File: config.mk
export PLATFORM = asap7
export DESIGN_NAME = fetch_queue
export DESIGN_NICKNAME = d
export VERILOG_FILES = /design/src/rtl/fetch_queue.sv
export SDC_FILE = /design/constraint.sdc
export NUM_CORES = 1
export LEC_CHECK = 0
export BUFFER_PORTS_ARGS = -buffer_cell BUFx4_ASAP7_75t_R
export CAP_MARGIN = 30
export CORE_MARGIN = 3
export CORE_UTILIZATION = 60
export CORNER = BC
export CTS_CLUSTER_DIAMETER = 40
export CTS_CLUSTER_SIZE = 14
export DETAILED_ROUTE_END_ITERATION = 10
export GPL_ROUTABILITY_DRIVEN = 0
export PLACE_DENSITY = 0.87
export SYNTH_ARGS = -nofsm -noshare
export SYNTH_HDL_FRONTEND = slang
export SYNTH_SLANG_ARGS = --single-unit
File: constraint.sdc
# times in ps, capacitances in fF
create_clock -name CLK -period 650 [get_ports CLK]
set_input_delay 0 -clock CLK [delete_from_list [all_inputs] [get_ports CLK]]
set_output_delay 0 -clock CLK [all_outputs]
set_load 3 [all_outputs]
File: src/rtl/fetch_queue.sv
// fetch_queue: 4-entry in-order instruction queue between fetch and decode
module fetch_queue #(
  parameter int DEPTH = 4
) (
  input  logic        CLK,
  input  logic        RST,
  input  logic        IN_VALID,
  output logic        IN_READY,
  input  logic [31:0] IN_PC,
  input  logic [31:0] IN_INSTRUCTION,
  input  logic        FLUSH,
  output logic        OUT_VALID,
  input  logic        OUT_READY,
  output logic [31:0] OUT_PC,
  output logic [31:0] OUT_INSTRUCTION,
  output logic [31:0] OUT_PC_PLUS4,
  output logic [2:0]  COUNT
);
  logic [31:0] pc_q [4];
  logic [31:0] pc_d [4];
  logic [31:0] ins_q [4];
  logic [31:0] ins_d [4];
  logic [1:0] wp_q, wp_d, rp_q, rp_d;
  logic [2:0] cnt_q, cnt_d;
  logic push, pop;
  // Handshakes are blocked during a flush; the head reads as zero when empty
  always_comb begin
    IN_READY = cnt_q < 3'(DEPTH) && !FLUSH;
    OUT_VALID = cnt_q != 3'd0 && !FLUSH;
    push = IN_VALID && IN_READY;
    pop = OUT_VALID && OUT_READY;
    OUT_PC = cnt_q != 3'd0 ? pc_q[rp_q] : 32'd0;
    OUT_INSTRUCTION = cnt_q != 3'd0 ? ins_q[rp_q] : 32'd0;
    OUT_PC_PLUS4 = OUT_PC + 32'd4;
    COUNT = cnt_q;
  end
  // Next state: write at WP on push, advance RP on pop, flush rewinds everything
  always_comb begin
    pc_d = pc_q;
    ins_d = ins_q;
    wp_d = wp_q;
    rp_d = rp_q;
    if (push) begin
      pc_d[wp_q] = IN_PC;
      ins_d[wp_q] = IN_INSTRUCTION;
      wp_d = wp_q + 2'd1;
    end
    if (pop) rp_d = rp_q + 2'd1;
    cnt_d = cnt_q + {2'b0, push} - {2'b0, pop};
    if (FLUSH) begin
      wp_d = '0;
      rp_d = '0;
      cnt_d = '0;
    end
  end
  // State registers with asynchronous reset that also clears storage
  always_ff @(posedge CLK or posedge RST) begin
    if (RST) begin
      pc_q <= '{default: '0};
      ins_q <= '{default: '0};
      wp_q <= '0;
      rp_q <= '0;
      cnt_q <= '0;
    end else begin
      pc_q <= pc_d;
      ins_q <= ins_d;
      wp_q <= wp_d;
      rp_q <= rp_d;
      cnt_q <= cnt_d;
    end
  end
endmodule

File: asap7_excerpts/config.mk
# Excerpt of asap7/config.mk
# The design's config.mk overrides what is set with ?=.
export DONT_USE_CELLS          = *x1p*_ASAP7* *xp*_ASAP7*
export DONT_USE_CELLS          += SDF* ICG*
export IO_PLACER_H             ?= M4
export IO_PLACER_V             ?= M5
export MIN_ROUTING_LAYER       ?= M2
export MIN_CLK_ROUTING_LAYER   ?= M4
export MAX_ROUTING_LAYER       ?= M7
File: asap7_excerpts/tech.lef
# Excerpt of asap7/lef/asap7_tech_1x_201209.lef
LAYER M1
  TYPE ROUTING ;
  DIRECTION VERTICAL ;
  PITCH 0.036 ;
  WIDTH 0.018 ;
END M1
LAYER M2
  TYPE ROUTING ;
  DIRECTION HORIZONTAL ;
  WIDTH 0.018 ;
  PITCH 0.045 0.036 ;
END M2
LAYER M3
  TYPE ROUTING ;
  DIRECTION VERTICAL ;
  PITCH 0.036 ;
  WIDTH 0.018 ;
END M3
LAYER M4
  TYPE ROUTING ;
  DIRECTION HORIZONTAL ;
  PITCH 0.048 ;
  WIDTH 0.024 ;
END M4
LAYER M5
  TYPE ROUTING ;
  DIRECTION VERTICAL ;
  PITCH 0.048 ;
  WIDTH 0.024 ;
END M5
LAYER M6
  TYPE ROUTING ;
  DIRECTION HORIZONTAL ;
  PITCH 0.064 ;
  WIDTH 0.032 ;
END M6
LAYER M7
  TYPE ROUTING ;
  DIRECTION VERTICAL ;
  PITCH 0.064 ;
  WIDTH 0.032 ;
  TYPE ROUTING ;
  DIRECTION VERTICAL ;
END M7
# Excerpt of asap7/lef/asap7sc7p5t_28_R_1x_220121a.lef
SITE asap7sc7p5t
  CLASS CORE ;
  SIZE 0.054 BY 0.270 ;
END asap7sc7p5t
File: asap7_excerpts/setRC.tcl
# Excerpt of asap7/setRC.tcl
# Resistance in kohm and capacitance in fF, per um of wire. Final timing uses extracted values instead.
set_layer_rc -layer M2 -resistance 4.62311E-02 -capacitance 1.84542E-01
set_layer_rc -layer M3 -resistance 3.63251E-02 -capacitance 1.53955E-01
set_layer_rc -layer M4 -resistance 2.03083E-02 -capacitance 1.89434E-01
set_layer_rc -layer M5 -resistance 1.93005E-02 -capacitance 1.71593E-01
set_layer_rc -layer M6 -resistance 1.18619E-02 -capacitance 1.76146E-01
set_layer_rc -layer M7 -resistance 1.25311E-02 -capacitance 1.47030E-01
set_wire_rc -signal -resistance 3.23151E-02 -capacitance 1.73323E-01
set_wire_rc -clock -resistance 5.13971E-02 -capacitance 1.44549E-01
File: asap7_excerpts/cells.lib
/* An excerpt, not the whole library; the values are those that the flow read. Cells: for some kinds
   of gate, the type with the most total area after synthesis of the first run. Some cells of the
   worst setup path after layout of the first run are included. Some of that path's arcs have their
   delay table, with only the index points near the path's slews and loads. Where several tables fit
   an arc's edges, the slowest sets its delay; tables that set no delay on this path are left out.
   Units and nominal conditions, the same in each file, are given once. Other cells, attributes and
   tables are omitted. */
/* asap7/lib/NLDM/asap7sc7p5t_AO_RVT_FF_nldm_211120.lib.gz */
library (asap7sc7p5t_AO_RVT_FF_nldm_211120) {
  delay_model : table_lookup;
  capacitive_load_unit (1,ff);
  leakage_power_unit : "1pW";
  time_unit : "1ps";
  voltage_unit : "1V";
  nom_temperature : 0;
  nom_voltage : 0.77;
  operating_conditions (PVT_0P77V_0C) {
    process : 1;
    temperature : 0;
    voltage : 0.77;
  }
  lu_table_template (delay_template_7x7_x1) {
    variable_1 : input_net_transition;
    variable_2 : total_output_net_capacitance;
  }
  cell (AO32x1_ASAP7_75t_R) {
    area : 0.11664;
    pin (Y) {
      direction : output;
      function : "(A1 * A2 * A3) + (B1 * B2)";
      timing () {
        related_pin : "A3";
        timing_sense : positive_unate;
        timing_type : combinational;
        when : "(A1 * A2 * B1 * !B2)";
        cell_rise (delay_template_7x7_x1) {
          index_1 ("10, 20");
          index_2 ("0.72, 1.44, 2.88, 5.76");
          values ( \
            "17.7644, 20.3878, 24.8685, 32.8877", \
            "18.9893, 21.6285, 26.1227, 34.1571" \
          );
        }
      }
    }
    pin (A1) {
      direction : input;
      capacitance : 0.555933;
    }
    pin (A2) {
      direction : input;
      capacitance : 0.469737;
    }
    pin (A3) {
      direction : input;
      capacitance : 0.517448;
    }
    pin (B1) {
      direction : input;
      capacitance : 0.485909;
    }
    pin (B2) {
      direction : input;
      capacitance : 0.443089;
    }
  }
}
/* asap7/lib/NLDM/asap7sc7p5t_INVBUF_RVT_FF_nldm_220122.lib.gz */
library (asap7sc7p5t_INVBUF_RVT_FF_nldm_211120) {
  lu_table_template (delay_template_7x7_x1) {
    variable_1 : input_net_transition;
    variable_2 : total_output_net_capacitance;
  }
  cell (BUFx2_ASAP7_75t_R) {
    area : 0.0729;
    leakage_power () {
      value : 86.9786;
    }
    pin (Y) {
      direction : output;
      function : "A";
    }
    pin (A) {
      direction : input;
      capacitance : 0.577042;
    }
  }
  cell (BUFx4_ASAP7_75t_R) {
    area : 0.10206;
    pin (Y) {
      direction : output;
      function : "A";
      timing () {
        related_pin : "A";
        timing_sense : positive_unate;
        timing_type : combinational;
        cell_rise (delay_template_7x7_x1) {
          index_1 ("5, 10");
          index_2 ("2.88, 5.76");
          values ( \
            "17.9418, 20.6091", \
            "19.4929, 22.2241" \
          );
        }
      }
    }
    pin (A) {
      direction : input;
      capacitance : 0.581966;
    }
  }
  cell (INVx1_ASAP7_75t_R) {
    area : 0.04374;
    leakage_power () {
      value : 32.6162;
    }
    pin (Y) {
      direction : output;
      function : "!A";
    }
    pin (A) {
      direction : input;
      capacitance : 0.683716;
    }
  }
}
/* asap7/lib/NLDM/asap7sc7p5t_OA_RVT_FF_nldm_211120.lib.gz */
library (asap7sc7p5t_OA_RVT_FF_nldm_211120) {
  lu_table_template (delay_template_7x7_x1) {
    variable_1 : input_net_transition;
    variable_2 : total_output_net_capacitance;
  }
  cell (OA211x2_ASAP7_75t_R) {
    area : 0.11664;
    pin (Y) {
      direction : output;
      function : "(A1 * B * C) + (A2 * B * C)";
      timing () {
        related_pin : "B";
        timing_sense : positive_unate;
        timing_type : combinational;
        when : "(A1 * !A2 * C)";
        cell_rise (delay_template_7x7_x1) {
          index_1 ("20, 40");
          index_2 ("1.44, 2.88, 5.76");
          values ( \
            "23.1398, 26.0131, 30.7879", \
            "26.4805, 29.3783, 34.2161" \
          );
        }
      }
    }
    pin (A1) {
      direction : input;
      capacitance : 0.541166;
    }
    pin (A2) {
      direction : input;
      capacitance : 0.570419;
    }
    pin (B) {
      direction : input;
      capacitance : 0.437017;
    }
    pin (C) {
      direction : input;
      capacitance : 0.447261;
    }
  }
  cell (OA21x2_ASAP7_75t_R) {
    area : 0.10206;
    leakage_power () {
      value : 118.393;
    }
    pin (Y) {
      direction : output;
      function : "(A1 * B) + (A2 * B)";
    }
    pin (A1) {
      direction : input;
      capacitance : 0.618357;
    }
    pin (A2) {
      direction : input;
      capacitance : 0.64849;
    }
    pin (B) {
      direction : input;
      capacitance : 0.636321;
    }
  }
  cell (OA22x2_ASAP7_75t_R) {
    area : 0.1458;
    pin (Y) {
      direction : output;
      function : "(A1 * B1) + (A1 * B2) + (A2 * B1) + (A2 * B2)";
      timing () {
        related_pin : "B1";
        timing_sense : positive_unate;
        timing_type : combinational;
        when : "(A1 * !A2 * !B2)";
        cell_rise (delay_template_7x7_x1) {
          index_1 ("20, 40, 80");
          index_2 ("1.44, 2.88, 5.76");
          values ( \
            "19.8307, 22.3707, 26.731", \
            "22.8545, 25.4623, 29.9362", \
            "27.2043, 29.8854, 34.3853" \
          );
        }
      }
    }
    pin (A1) {
      direction : input;
      capacitance : 0.610814;
    }
    pin (A2) {
      direction : input;
      capacitance : 0.649591;
    }
    pin (B1) {
      direction : input;
      capacitance : 0.563203;
    }
    pin (B2) {
      direction : input;
      capacitance : 0.618206;
    }
  }
}
/* asap7/lib/NLDM/asap7sc7p5t_SIMPLE_RVT_FF_nldm_211120.lib.gz */
library (asap7sc7p5t_SIMPLE_RVT_FF_nldm_250407) {
  lu_table_template (delay_template_7x7) {
    variable_1 : input_net_transition;
    variable_2 : total_output_net_capacitance;
  }
  cell (AND5x1_ASAP7_75t_R) {
    area : 0.11664;
    pin (Y) {
      direction : output;
      function : "(A * B * C * D * E)";
      timing () {
        related_pin : "D";
        timing_sense : positive_unate;
        timing_type : combinational;
        cell_rise (delay_template_7x7) {
          index_1 ("10, 20, 40");
          index_2 ("5.76, 11.52");
          values ( \
            "43.6827, 59.6158", \
            "45.0067, 60.9195", \
            "47.126, 63.0928" \
          );
        }
      }
    }
    pin (A) {
      direction : input;
      capacitance : 0.565781;
    }
    pin (B) {
      direction : input;
      capacitance : 0.521039;
    }
    pin (C) {
      direction : input;
      capacitance : 0.519626;
    }
    pin (D) {
      direction : input;
      capacitance : 0.519304;
    }
    pin (E) {
      direction : input;
      capacitance : 0.560405;
    }
  }
  cell (NAND2x1_ASAP7_75t_R) {
    area : 0.08748;
    cell_leakage_power : 73.0228;
    leakage_power () {
      value : 73.0228;
    }
    pin (Y) {
      direction : output;
      function : "(!A) + (!B)";
      timing () {
        related_pin : "B";
        timing_sense : negative_unate;
        timing_type : combinational;
        cell_rise (delay_template_7x7) {
          index_1 ("40, 80, 160");
          index_2 ("0.72, 1.44");
          values ( \
            "13.3297, 16.99", \
            "18.2496, 23.0692", \
            "25.8527, 32.0535" \
          );
        }
      }
    }
    pin (A) {
      direction : input;
      capacitance : 1.07898;
    }
    pin (B) {
      direction : input;
      capacitance : 1.08055;
    }
  }
}
/* asap7/lib/NLDM/asap7sc7p5t_SEQ_RVT_FF_nldm_220123.lib */
library (asap7sc7p5t_SEQ_RVT_FF_nldm_220123) {
  lu_table_template (delay_template_7x7) {
    variable_1 : input_net_transition;
    variable_2 : total_output_net_capacitance;
  }
  cell (DFFASRHQNx1_ASAP7_75t_R) {
    area : 0.37908;
    leakage_power () {
      value : 190.671;
    }
    pin (QN) {
      direction : output;
      function : "IQN";
      timing () {
        related_pin : "CLK";
        timing_sense : non_unate;
        timing_type : rising_edge;
        cell_fall (delay_template_7x7) {
          index_1 ("10, 20");
          index_2 ("2.88, 5.76");
          values ( \
            "48.2945, 57.9249", \
            "51.0991, 60.73" \
          );
        }
      }
    }
    pin (CLK) {
      direction : input;
      capacitance : 0.503152;
    }
    pin (D) {
      direction : input;
      capacitance : 0.623429;
    }
    pin (RESETN) {
      direction : input;
      capacitance : 0.802909;
    }
    pin (SETN) {
      direction : input;
      capacitance : 1.16446;
    }
    ff (IQN,IQNN) {
      clear : "!SETN";
      clocked_on : "CLK";
      next_state : "!D";
      preset : "!RESETN";
    }
  }
}
Cells and area after synthesis of the first run, for the excerpt's cell types --
Instances and area:
- DFFASRHQNx1 | count 263, area of all instances 99.698 um^2
- NAND2x1 | count 374, area of all instances 32.718 um^2
- OA21x2 | count 305, area of all instances 31.128 um^2
- OA211x2 | count 114, area of all instances 13.297 um^2
- BUFx2 | count 106, area of all instances 7.727 um^2
- INVx1 | count 113, area of all instances 4.943 um^2
- AO32x1 | count 5, area of all instances 0.583 um^2
- OA22x2 | count 1, area of all instances 0.146 um^2
- AND5x1 | count 1, area of all instances 0.117 um^2
- types not in the excerpt (23) | count 174, area of all instances 19.100 um^2
- total | count 1456, area of all instances 209.456 um^2

Cell delays on the worst setup path of the routed design of the first run --
Loads are pin plus wire capacitance. Wire resistance can move a delay away from a plain table lookup.
Launch: path type register to output, clock arrival at the launching flip-flop 69.8 ps
Arcs:
- DFFASRHQNx1 | pins CLK->QN, edges rise->fall, input wire delay 0.0 ps, input transition 14.3 ps, load capacitance 4.76 fF, cell delay 55.6 ps, output arrival 125.4 ps
- BUFx6f | pins A->Y, edges fall->fall, input wire delay 0.1 ps, input transition 37.9 ps, load capacitance 78.69 fF, cell delay 31.2 ps, output arrival 156.7 ps
- NAND2x1 | pins B->Y, edges fall->rise, input wire delay 36.6 ps, input transition 132.1 ps, load capacitance 1.43 fF, cell delay 28.8 ps, output arrival 222.1 ps
- OA211x2 | pins B->Y, edges rise->rise, input wire delay 0.2 ps, input transition 32.3 ps, load capacitance 1.38 fF, cell delay 25.1 ps, output arrival 247.3 ps
- AO32x1 | pins A3->Y, edges rise->rise, input wire delay 0.1 ps, input transition 12.8 ps, load capacitance 2.66 fF, cell delay 24.3 ps, output arrival 271.7 ps
- AND5x1 | pins D->Y, edges rise->rise, input wire delay 0.4 ps, input transition 21.5 ps, load capacitance 5.52 fF, cell delay 43.6 ps, output arrival 315.7 ps
- AND2x2 | pins B->Y, edges rise->rise, input wire delay 2.0 ps, input transition 42.0 ps, load capacitance 12.34 fF, cell delay 37.9 ps, output arrival 355.6 ps
- AND3x1 | pins A->Y, edges rise->rise, input wire delay 1.1 ps, input transition 42.7 ps, load capacitance 2.78 fF, cell delay 30.2 ps, output arrival 386.8 ps
- OA22x2 | pins B1->Y, edges rise->rise, input wire delay 0.7 ps, input transition 22.3 ps, load capacitance 0.72 fF, cell delay 18.9 ps, output arrival 406.4 ps
- BUFx4 | pins A->Y, edges rise->rise, input wire delay 0.1 ps, input transition 6.7 ps, load capacitance 3.43 fF, cell delay 18.8 ps, output arrival 425.3 ps
At the end point: arrival time 425.9 ps, data required time 650.0 ps, path slack 224.1 ps

==> results of run 1 <==
-- worst paths after layout --
kind / startpoint / end / cells past startpoint
worst max-delay path: rp_q[0] / OUT_PC_PLUS4[27] / 9
worst min-delay path: RST / ins_q[126] / 7
worst max register to register: COUNT[2] / pc_q[99] / 8
worst min register to register: pc_q[86] / pc_q[86] / 2
max in group asynchronous: RST / rp_q[0] / 8
min in group CLK: FLUSH / COUNT[2] / 7
-- metal layers --
| layer | vias up | global-route usage (%) |
|---|---|---|
| M7 | - | 0 |
| M6 | 2 | 0 |
| M5 | 2 | 2.28 |
| M4 | 155 | 2.72 |
| M3 | 1268 | 20.8 |
| M2 | 8884 | 21.8 |
| M1 | 6062 | - |
-- synthesized netlist by cell type, drive strengths merged --
| master | count |
|---|---|
| FA | 1 |
| OAI21 | 12 |
| NOR2 | 10 |
| AOI211 | 7 |
| AND4 | 9 |
| AO32 | 5 |
| TIEHI | 1 |
| XNOR2 | 11 |
| NAND3 | 4 |
| XOR2 | 4 |
| OA211 | 114 |
| OA22 | 1 |
| MAJ | 1 |
| OA21 | 305 |
| AO211 | 4 |
| AOI22 | 1 |
| AO21 | 22 |
| NAND2 | 374 |
| INV | 114 |
| AND2 | 37 |
| BUF | 113 |
| AND3 | 13 |
| OR3 | 3 |
| DFFASRHQN | 263 |
| OR2 | 14 |
| AND5 | 1 |
| AOI21 | 12 |
-- repair_timing --
item                                   in CTS  in global routing
hold buffers                              392                 13
gates resized for setup                     0                  0
setup endpoints to repair                   0                  0
endpoints found under the hold margin     336                 62
-- cell families (layout without fill, tap and decap cells) --
logic type | after synthesis | count (layout)
flip-flops | 263 | 263
XOR/XNOR | 15 | 15
AND/OR/NAND/NOR | 465 | 465
adder cells (fa/ha/maj) | 2 | 2
AO/OA/AOI/OAI | 483 | 483
buffers and inverters | 227 | 729
other | 1 | 263
-- flip-flops by register name, indices dropped and copies added (netlist names) --
| register | count |
|---|---|
| ins_q | 128 |
| pc_q | 128 |
| COUNT | 3 |
| rp_q | 2 |
| wp_q | 2 |
-- worst max-delay path, stage by stage, from the launching register on --
cell,delay [ps]
DFFASRHQNx1,56
BUFx6f,31
NAND2x1,29
OA211x2,25
AO32x1,24
AND5x1,44
AND2x2,38
AND3x1,30
OA22x2,19
BUFx4,19
-- power breakdown --
part / leakage (nW) / internal, mW / switching (mW) / total, mW
Clock: 3.50 / 0.161 / 0.189 / 0.349
Combinational: 117 / 0.907 / 0.690 / 1.60
Sequential: 33.0 / 0.940 / 0.189 / 1.13
-- layout make-up --
class / count / area (sq um)
flip-flops and latches: 263 / 99.7
multi-input cells: 965 / 96.4
fillers: 1503 / 71.3
repair buffers: 591 / 50.1
tie cells: 263 / 11.5
inverters: 114 / 5.04
clock buffers: 24 / 4.04
well taps: 136 / 3.97
-- per-stage QoR --
step / setup WS [ps] / power, mW
floorplan: 149 / 2.29
global placement: 290 / 2.59
detailed placement: 308 / 2.61
CTS: 231 / 3.06
global route: 217 / 3.17
finish: 224 / 3.08
==> impl_metrics.env, run 1 <==
export IMPL_status="complete, no violations"
export IMPL_start_kind="flop"
export IMPL_layoutNonFillerInstCount=2356
export IMPL_whs_ps=1.49
export IMPL_synth_seq_cells=263
export IMPL_synth_simple_gate_area_share_pct=19.6
export IMPL_grt_total_usage_pct=9.81
export IMPL_worst_pin_slew_ps=186
export IMPL_syn_to_final_growth_pct=29.2
export IMPL_cap_violations=0
export IMPL_holdCritPathClass="in2async"
export IMPL_cts_root_buffer="BUFx4"
export IMPL_synth_cell_area_sq_um=209
export IMPL_wl_m2_microns=1680
export IMPL_wl_m4_microns=681
export IMPL_drtPass1Iterations=4
export IMPL_r2r_setup_slack_ps=308
export IMPL_fmax_mhz=2350
export IMPL_drive_above_1_share_pct=50.2
export IMPL_final_common_cell="BUFx2"
export IMPL_vdd_drop_max_mv=3.89
export IMPL_cts_tree="built"
export IMPL_die_h_microns=24.7
export IMPL_synth_compound_area_share_pct=24.9
export IMPL_mostFrequentLayoutCells="BUFx2 (405), NAND2x1 (372), OA21x2 (305)"
export IMPL_cts_buffers_inserted=22
export IMPL_slew_headroom_pct=41.9
export IMPL_synthCells=1456
export IMPL_core_area_sq_um=342
export IMPL_portBuffers=169
export IMPL_path_clk_slew_ps=14
export IMPL_dp_hpwl_microns=3070
export IMPL_synth_area_leaders="DFFASRHQNx1 (48%), NAND2x1 (16%), OA21x2 (15%)"
export IMPL_htree_num_levels=1
export IMPL_yosys_area_share_adder_pct=0.160
export IMPL_hold_viol=0
export IMPL_worstPathRequired_ps=650
export IMPL_insertion_delay_ps=70
export IMPL_vias=16400
export IMPL_finalWorstPathRequiredPeriod_ps=426
export IMPL_rsz0062_at_grt="false"
export IMPL_yosys_area_top_type="DFFASRHQNx1"
export IMPL_finalSetupViolCount=0
export IMPL_overflow=0
export IMPL_final_core_util_pct=79.1
export IMPL_grt_pass1_vias=15200
export IMPL_die_x_microns=24.7
export IMPL_avgSynthCellArea_sq_um=0.144
export IMPL_antenna_left=0
export IMPL_drt_iter0_drc=372
export IMPL_grt_pass1_wl_microns=8020
export IMPL_fin_area_sq_um=271
export IMPL_start_util_pct=61.2
export IMPL_worst_setup_path_type="reg2out"
export IMPL_report_final_slew_viol_count=0
export IMPL_clock_sinks=263
export IMPL_insertedDiodeCount=0
export IMPL_synth_comb_area_leader="compound AO/OA/AOI/OAI gates"
export IMPL_fin_tns_setup_ps=0
export IMPL_placed_cells=1927
export IMPL_ios=170
export IMPL_die_area_sq_um=609
export IMPL_ys_warn_count=1
export IMPL_worst_endpoint_arrival_ps=426
export IMPL_skew_ps=4.28
export IMPL_dr_wl_m3_microns=2600
export IMPL_drt_wl_total_microns=5140
export IMPL_placementRows=68
export IMPL_fin_crit_sh_pct=65.5
export IMPL_nNetsFinal=2290
export IMPL_viasPerCell=6.95
export IMPL_synth_cell_types=32
export IMPL_synth_seq_area_share_pct=47.6
export IMPL_synth_top_cell_area_share_pct=47.6
export IMPL_power_density_mw_per_mm2=11400
export IMPL_drc=0
export IMPL_crit_fanout=83
export IMPL_clockBufferDepth=3
export IMPL_place_area_sq_um=237
export IMPL_wl_per_cell_microns=2.18
export IMPL_p_leak_nw=154
export IMPL_post_cts_setup_buffer_count=0
export IMPL_synth_xor_area_share_pct=1.15
export IMPL_critPathCaptureType="output port"
export IMPL_grt_max_degree=90
No activity file was read; power rests on OpenSTA's default activity.
==> inputs of run 2 (changes only) <==
ABC_AREA = 1   (was unset)
clock period = 420 ps   (was 650 ps; I/O delays follow)
==> run 2 against run 1 <==
Synthesized area increased by 1.0%. Flip-flop and latch count is the same. Worst setup slack lost 200 ps. Sequential share of layout area down 0.22 points. Via count up 1.4%. Critical endpoint is now OUT_PC_PLUS4[20]. Register-to-register slack worse by 230 ps. First-iteration DRC count is 9.1% higher.
==> impl_metrics.env, run 2 <==
export IMPL_status="complete, no violations"
export IMPL_synth_cell_types=32
export IMPL_cp_buffers_inverters=2
export IMPL_crit_chain="BUFx6f, NOR2x1, OAI21x1, AOI21x1, NAND2x1, NOR2x1, NAND3x2, NOR2x2, XOR2x2, BUFx4"
export IMPL_worstPathRequired_ps=420
export IMPL_htree_num_levels=1
export IMPL_portBuffers=169
export IMPL_gr_usage_m4_pct=2.41
export IMPL_final_common_cell="BUFx2"
export IMPL_place_area_sq_um=239
export IMPL_crit_fanout=88
export IMPL_globalRoute_busiestLayer="M2"
export IMPL_cpMaxStageDelayCell="DFFASRHQNx1"
export IMPL_drive_above_1_share_pct=40.0
export IMPL_startpoint="rp_q[0]"
export IMPL_avgSynthCellArea_sq_um=0.145
export IMPL_fin_area_sq_um=272
export IMPL_grt_pass1_wl_microns=8230
export IMPL_max_stage_delay_ps=51
export IMPL_crit_end="OUT_PC_PLUS4[20]"
export IMPL_die_area_sq_um=614
export IMPL_m2_usage_pct=22.6
export IMPL_ys_flop_type="DFFASRHQNx1"
export IMPL_register_area_sq_um=99.7
export IMPL_grt_max_degree=89
export IMPL_overflow=0
export IMPL_rsz0062_at_grt="false"
export IMPL_path_clk_slew_ps=16
export IMPL_path_delay_family="simple AND/OR/NAND/NOR gates"
export IMPL_clock_sinks=263
export IMPL_layout_setup_ws_ps=28.8
export IMPL_drt_iter0_drc=406
export IMPL_finalSetupViolCount=0
export IMPL_cts_resized=0
export IMPL_mostFrequentLayoutCells="BUFx2 (399), DFFASRHQNx1 (263), TIEHIx1 (263)"
export IMPL_synth_most_common_cell="DFFASRHQNx1"
export IMPL_worst_endpoint_arrival_ps=391
export IMPL_multi_input_area_sq_um=101
export IMPL_die_h_microns=24.8
export IMPL_m3_usage_pct=21.4
export IMPL_synth_cell_area_sq_um=212
export IMPL_slew_headroom_pct=42.2
export IMPL_antenna_left=0
export IMPL_p_leak_nw=143
export IMPL_crit_top_cell="NOR2x1"
export IMPL_finalWorstPathRequiredPeriod_ps=391
export IMPL_r2r_setup_slack_ps=81
export IMPL_start_util_pct=61.5
export IMPL_clockBufferDepth=3
export IMPL_worst_pin_slew_ps=185
export IMPL_vias=16600
export IMPL_r2r_cells=7
export IMPL_cts_tree="built"
export IMPL_power_density_mw_per_mm2=18100
export IMPL_insertion_delay_ps=73
export IMPL_placementRows=68
export IMPL_syn_to_final_growth_pct=28.7
export IMPL_synth_seq_cells=263
export IMPL_synth_area_leaders="DFFASRHQNx1 (47%), NAND2x1 (10%), AO21x1 (9.5%)"
export IMPL_nFillCells=1501
export IMPL_die_x_microns=24.8
export IMPL_drc=0
export IMPL_skew_ps=6.52
export IMPL_nNetsFinal=2299
export IMPL_dp_hpwl_microns=3210
export IMPL_fin_crit_sh_pct=93.1
export IMPL_cts_root_buffer="BUFx4"
export IMPL_synth_seq_area_share_pct=47.1
export IMPL_place_ws_ps=121
export IMPL_holdCritPathClass="in2reg"
export IMPL_insertedDiodeCount=0
export IMPL_vdd_drop_max_mv=4.63
export IMPL_drtPass1Iterations=4
export IMPL_grt_total_usage_pct=10.0
export IMPL_core_area_sq_um=344
export IMPL_viasPerCell=7.02
export IMPL_worst_setup_path_type="reg2out"
export IMPL_grt_pass1_vias=15600
export IMPL_wl_per_cell_microns=2.22
export IMPL_drt_wl_total_microns=5240
export IMPL_cap_violations=0
export IMPL_fmax_mhz=2560
export IMPL_synth_top_cells_by_count="DFFASRHQNx1 (263), NAND2x1 (250), AO21x1 (229), OA21x2 (189), NOR2x1 (138)"
export IMPL_async_flop_share_pct=100
export IMPL_start_kind="flop"
export IMPL_synthCells=1456
export IMPL_critPathCaptureType="output port"
export IMPL_post_cts_setup_buffer_count=0
export IMPL_fin_tns_setup_ps=0
export IMPL_cts_buffers_inserted=22
export IMPL_r2r_start="COUNT[2]"
export IMPL_hold_viol=0
export IMPL_ios=170
export IMPL_yosys_area_top_type="DFFASRHQNx1"
export IMPL_synth_top_cell_area_share_pct=47.1
export IMPL_r2r_end="ins_q[102]"
export IMPL_report_final_slew_viol_count=0
export IMPL_ys_warn_count=1
export IMPL_cp_depth=10
## run 2: changes by cell type after synthesis, moves of 30 or more
cell	before	now
AO21x1	22	229
AOI21x1	12	81
INVx1	113	48
NAND2x1	374	250
NOR2x1	10	138
OA211x2	114	1
OA21x2	305	189
OAI21x1	12	42
## run 2: worst min-delay path, stage by stage
cell and delay [ps]:
BUFx2 11, BUFx2 13, BUFx2 13, BUFx4 17, BUFx2 16, OA21x2 17
## run 2: layer usage
layer	part of all wire [%]	vias to the layer above	wire (microns)
M6	0	0	0
M1	-	6060	-
M5	3.4	0	176
M2	32	9066	1700
M4	13	142	689
M7	0	-	0
M3	51	1341	2670
## run 2: report_power, final
part | leakage (nW) | internal (mW) | switching (mW)
sequential | 32.1 | 1.54 | 0.329
clock | 3.50 | 0.249 | 0.296
combinational | 108 | 1.33 | 1.20
## run 2: how the worst min path moves through the flow
stage / startpoint / endpoint / slack (ps) / cells after the start
global route: IN_PC[24] / pc_q[120] / 0.8 / 6
CTS: OUT_READY / rp_q[0] / -12 / 6
global placement: FLUSH / COUNT[1] / 17 / 2
detailed placement: FLUSH / COUNT[1] / 18 / 2
floorplan: FLUSH / COUNT[1] / -4 / 1
finish: IN_PC[24] / pc_q[24] / 3 / 6
## run 2: layout make-up
class / count / area share [%]
Tap cell: 136 / 1.46
Multi-Input combinational cell: 1034 / 37.2
Inverter: 52 / 0.889
Timing Repair Buffer: 593 / 18.2
Tie cell: 263 / 4.22
Clock buffer: 24 / 1.48
Sequential cell: 263 / 36.6
## run 2: cell families (layout without fill, tap and decap cells)
group / after synthesis / count (layout) / share of synthesized area (%)
buf+inv: 158 / 669 / 5.13
simple gates: 471 / 471 / 20.7
compound gates: 545 / 545 / 25.6
fa+ha+maj: 1 / 1 / 0.0965
flops: 263 / 263 / 47.1
xor+xnor: 17 / 17 / 1.30
other cells: 1 / 263 / 0.0207
## run 2: per-stage QoR
stage	power (mW)	instances	utilization (%)	hold WS (ps)
after global placement	4.16	1942	69.5	16.8
after floorplan	3.68	1718	-	-4.25
after global routing	5.09	2365	79.2	0.801
after CTS	4.92	2361	79.1	-12.3
after detailed placement	4.19	1942	69.5	17.7
final	4.94	2365	79.2	3.03
## run 2: what timing repair did
| action | CTS | global route |
|---|---|---|
| setup endpoints to repair | 0 | 0 |
| hold endpoints to repair | 329 | 7 |
| hold buffers | 395 | 4 |
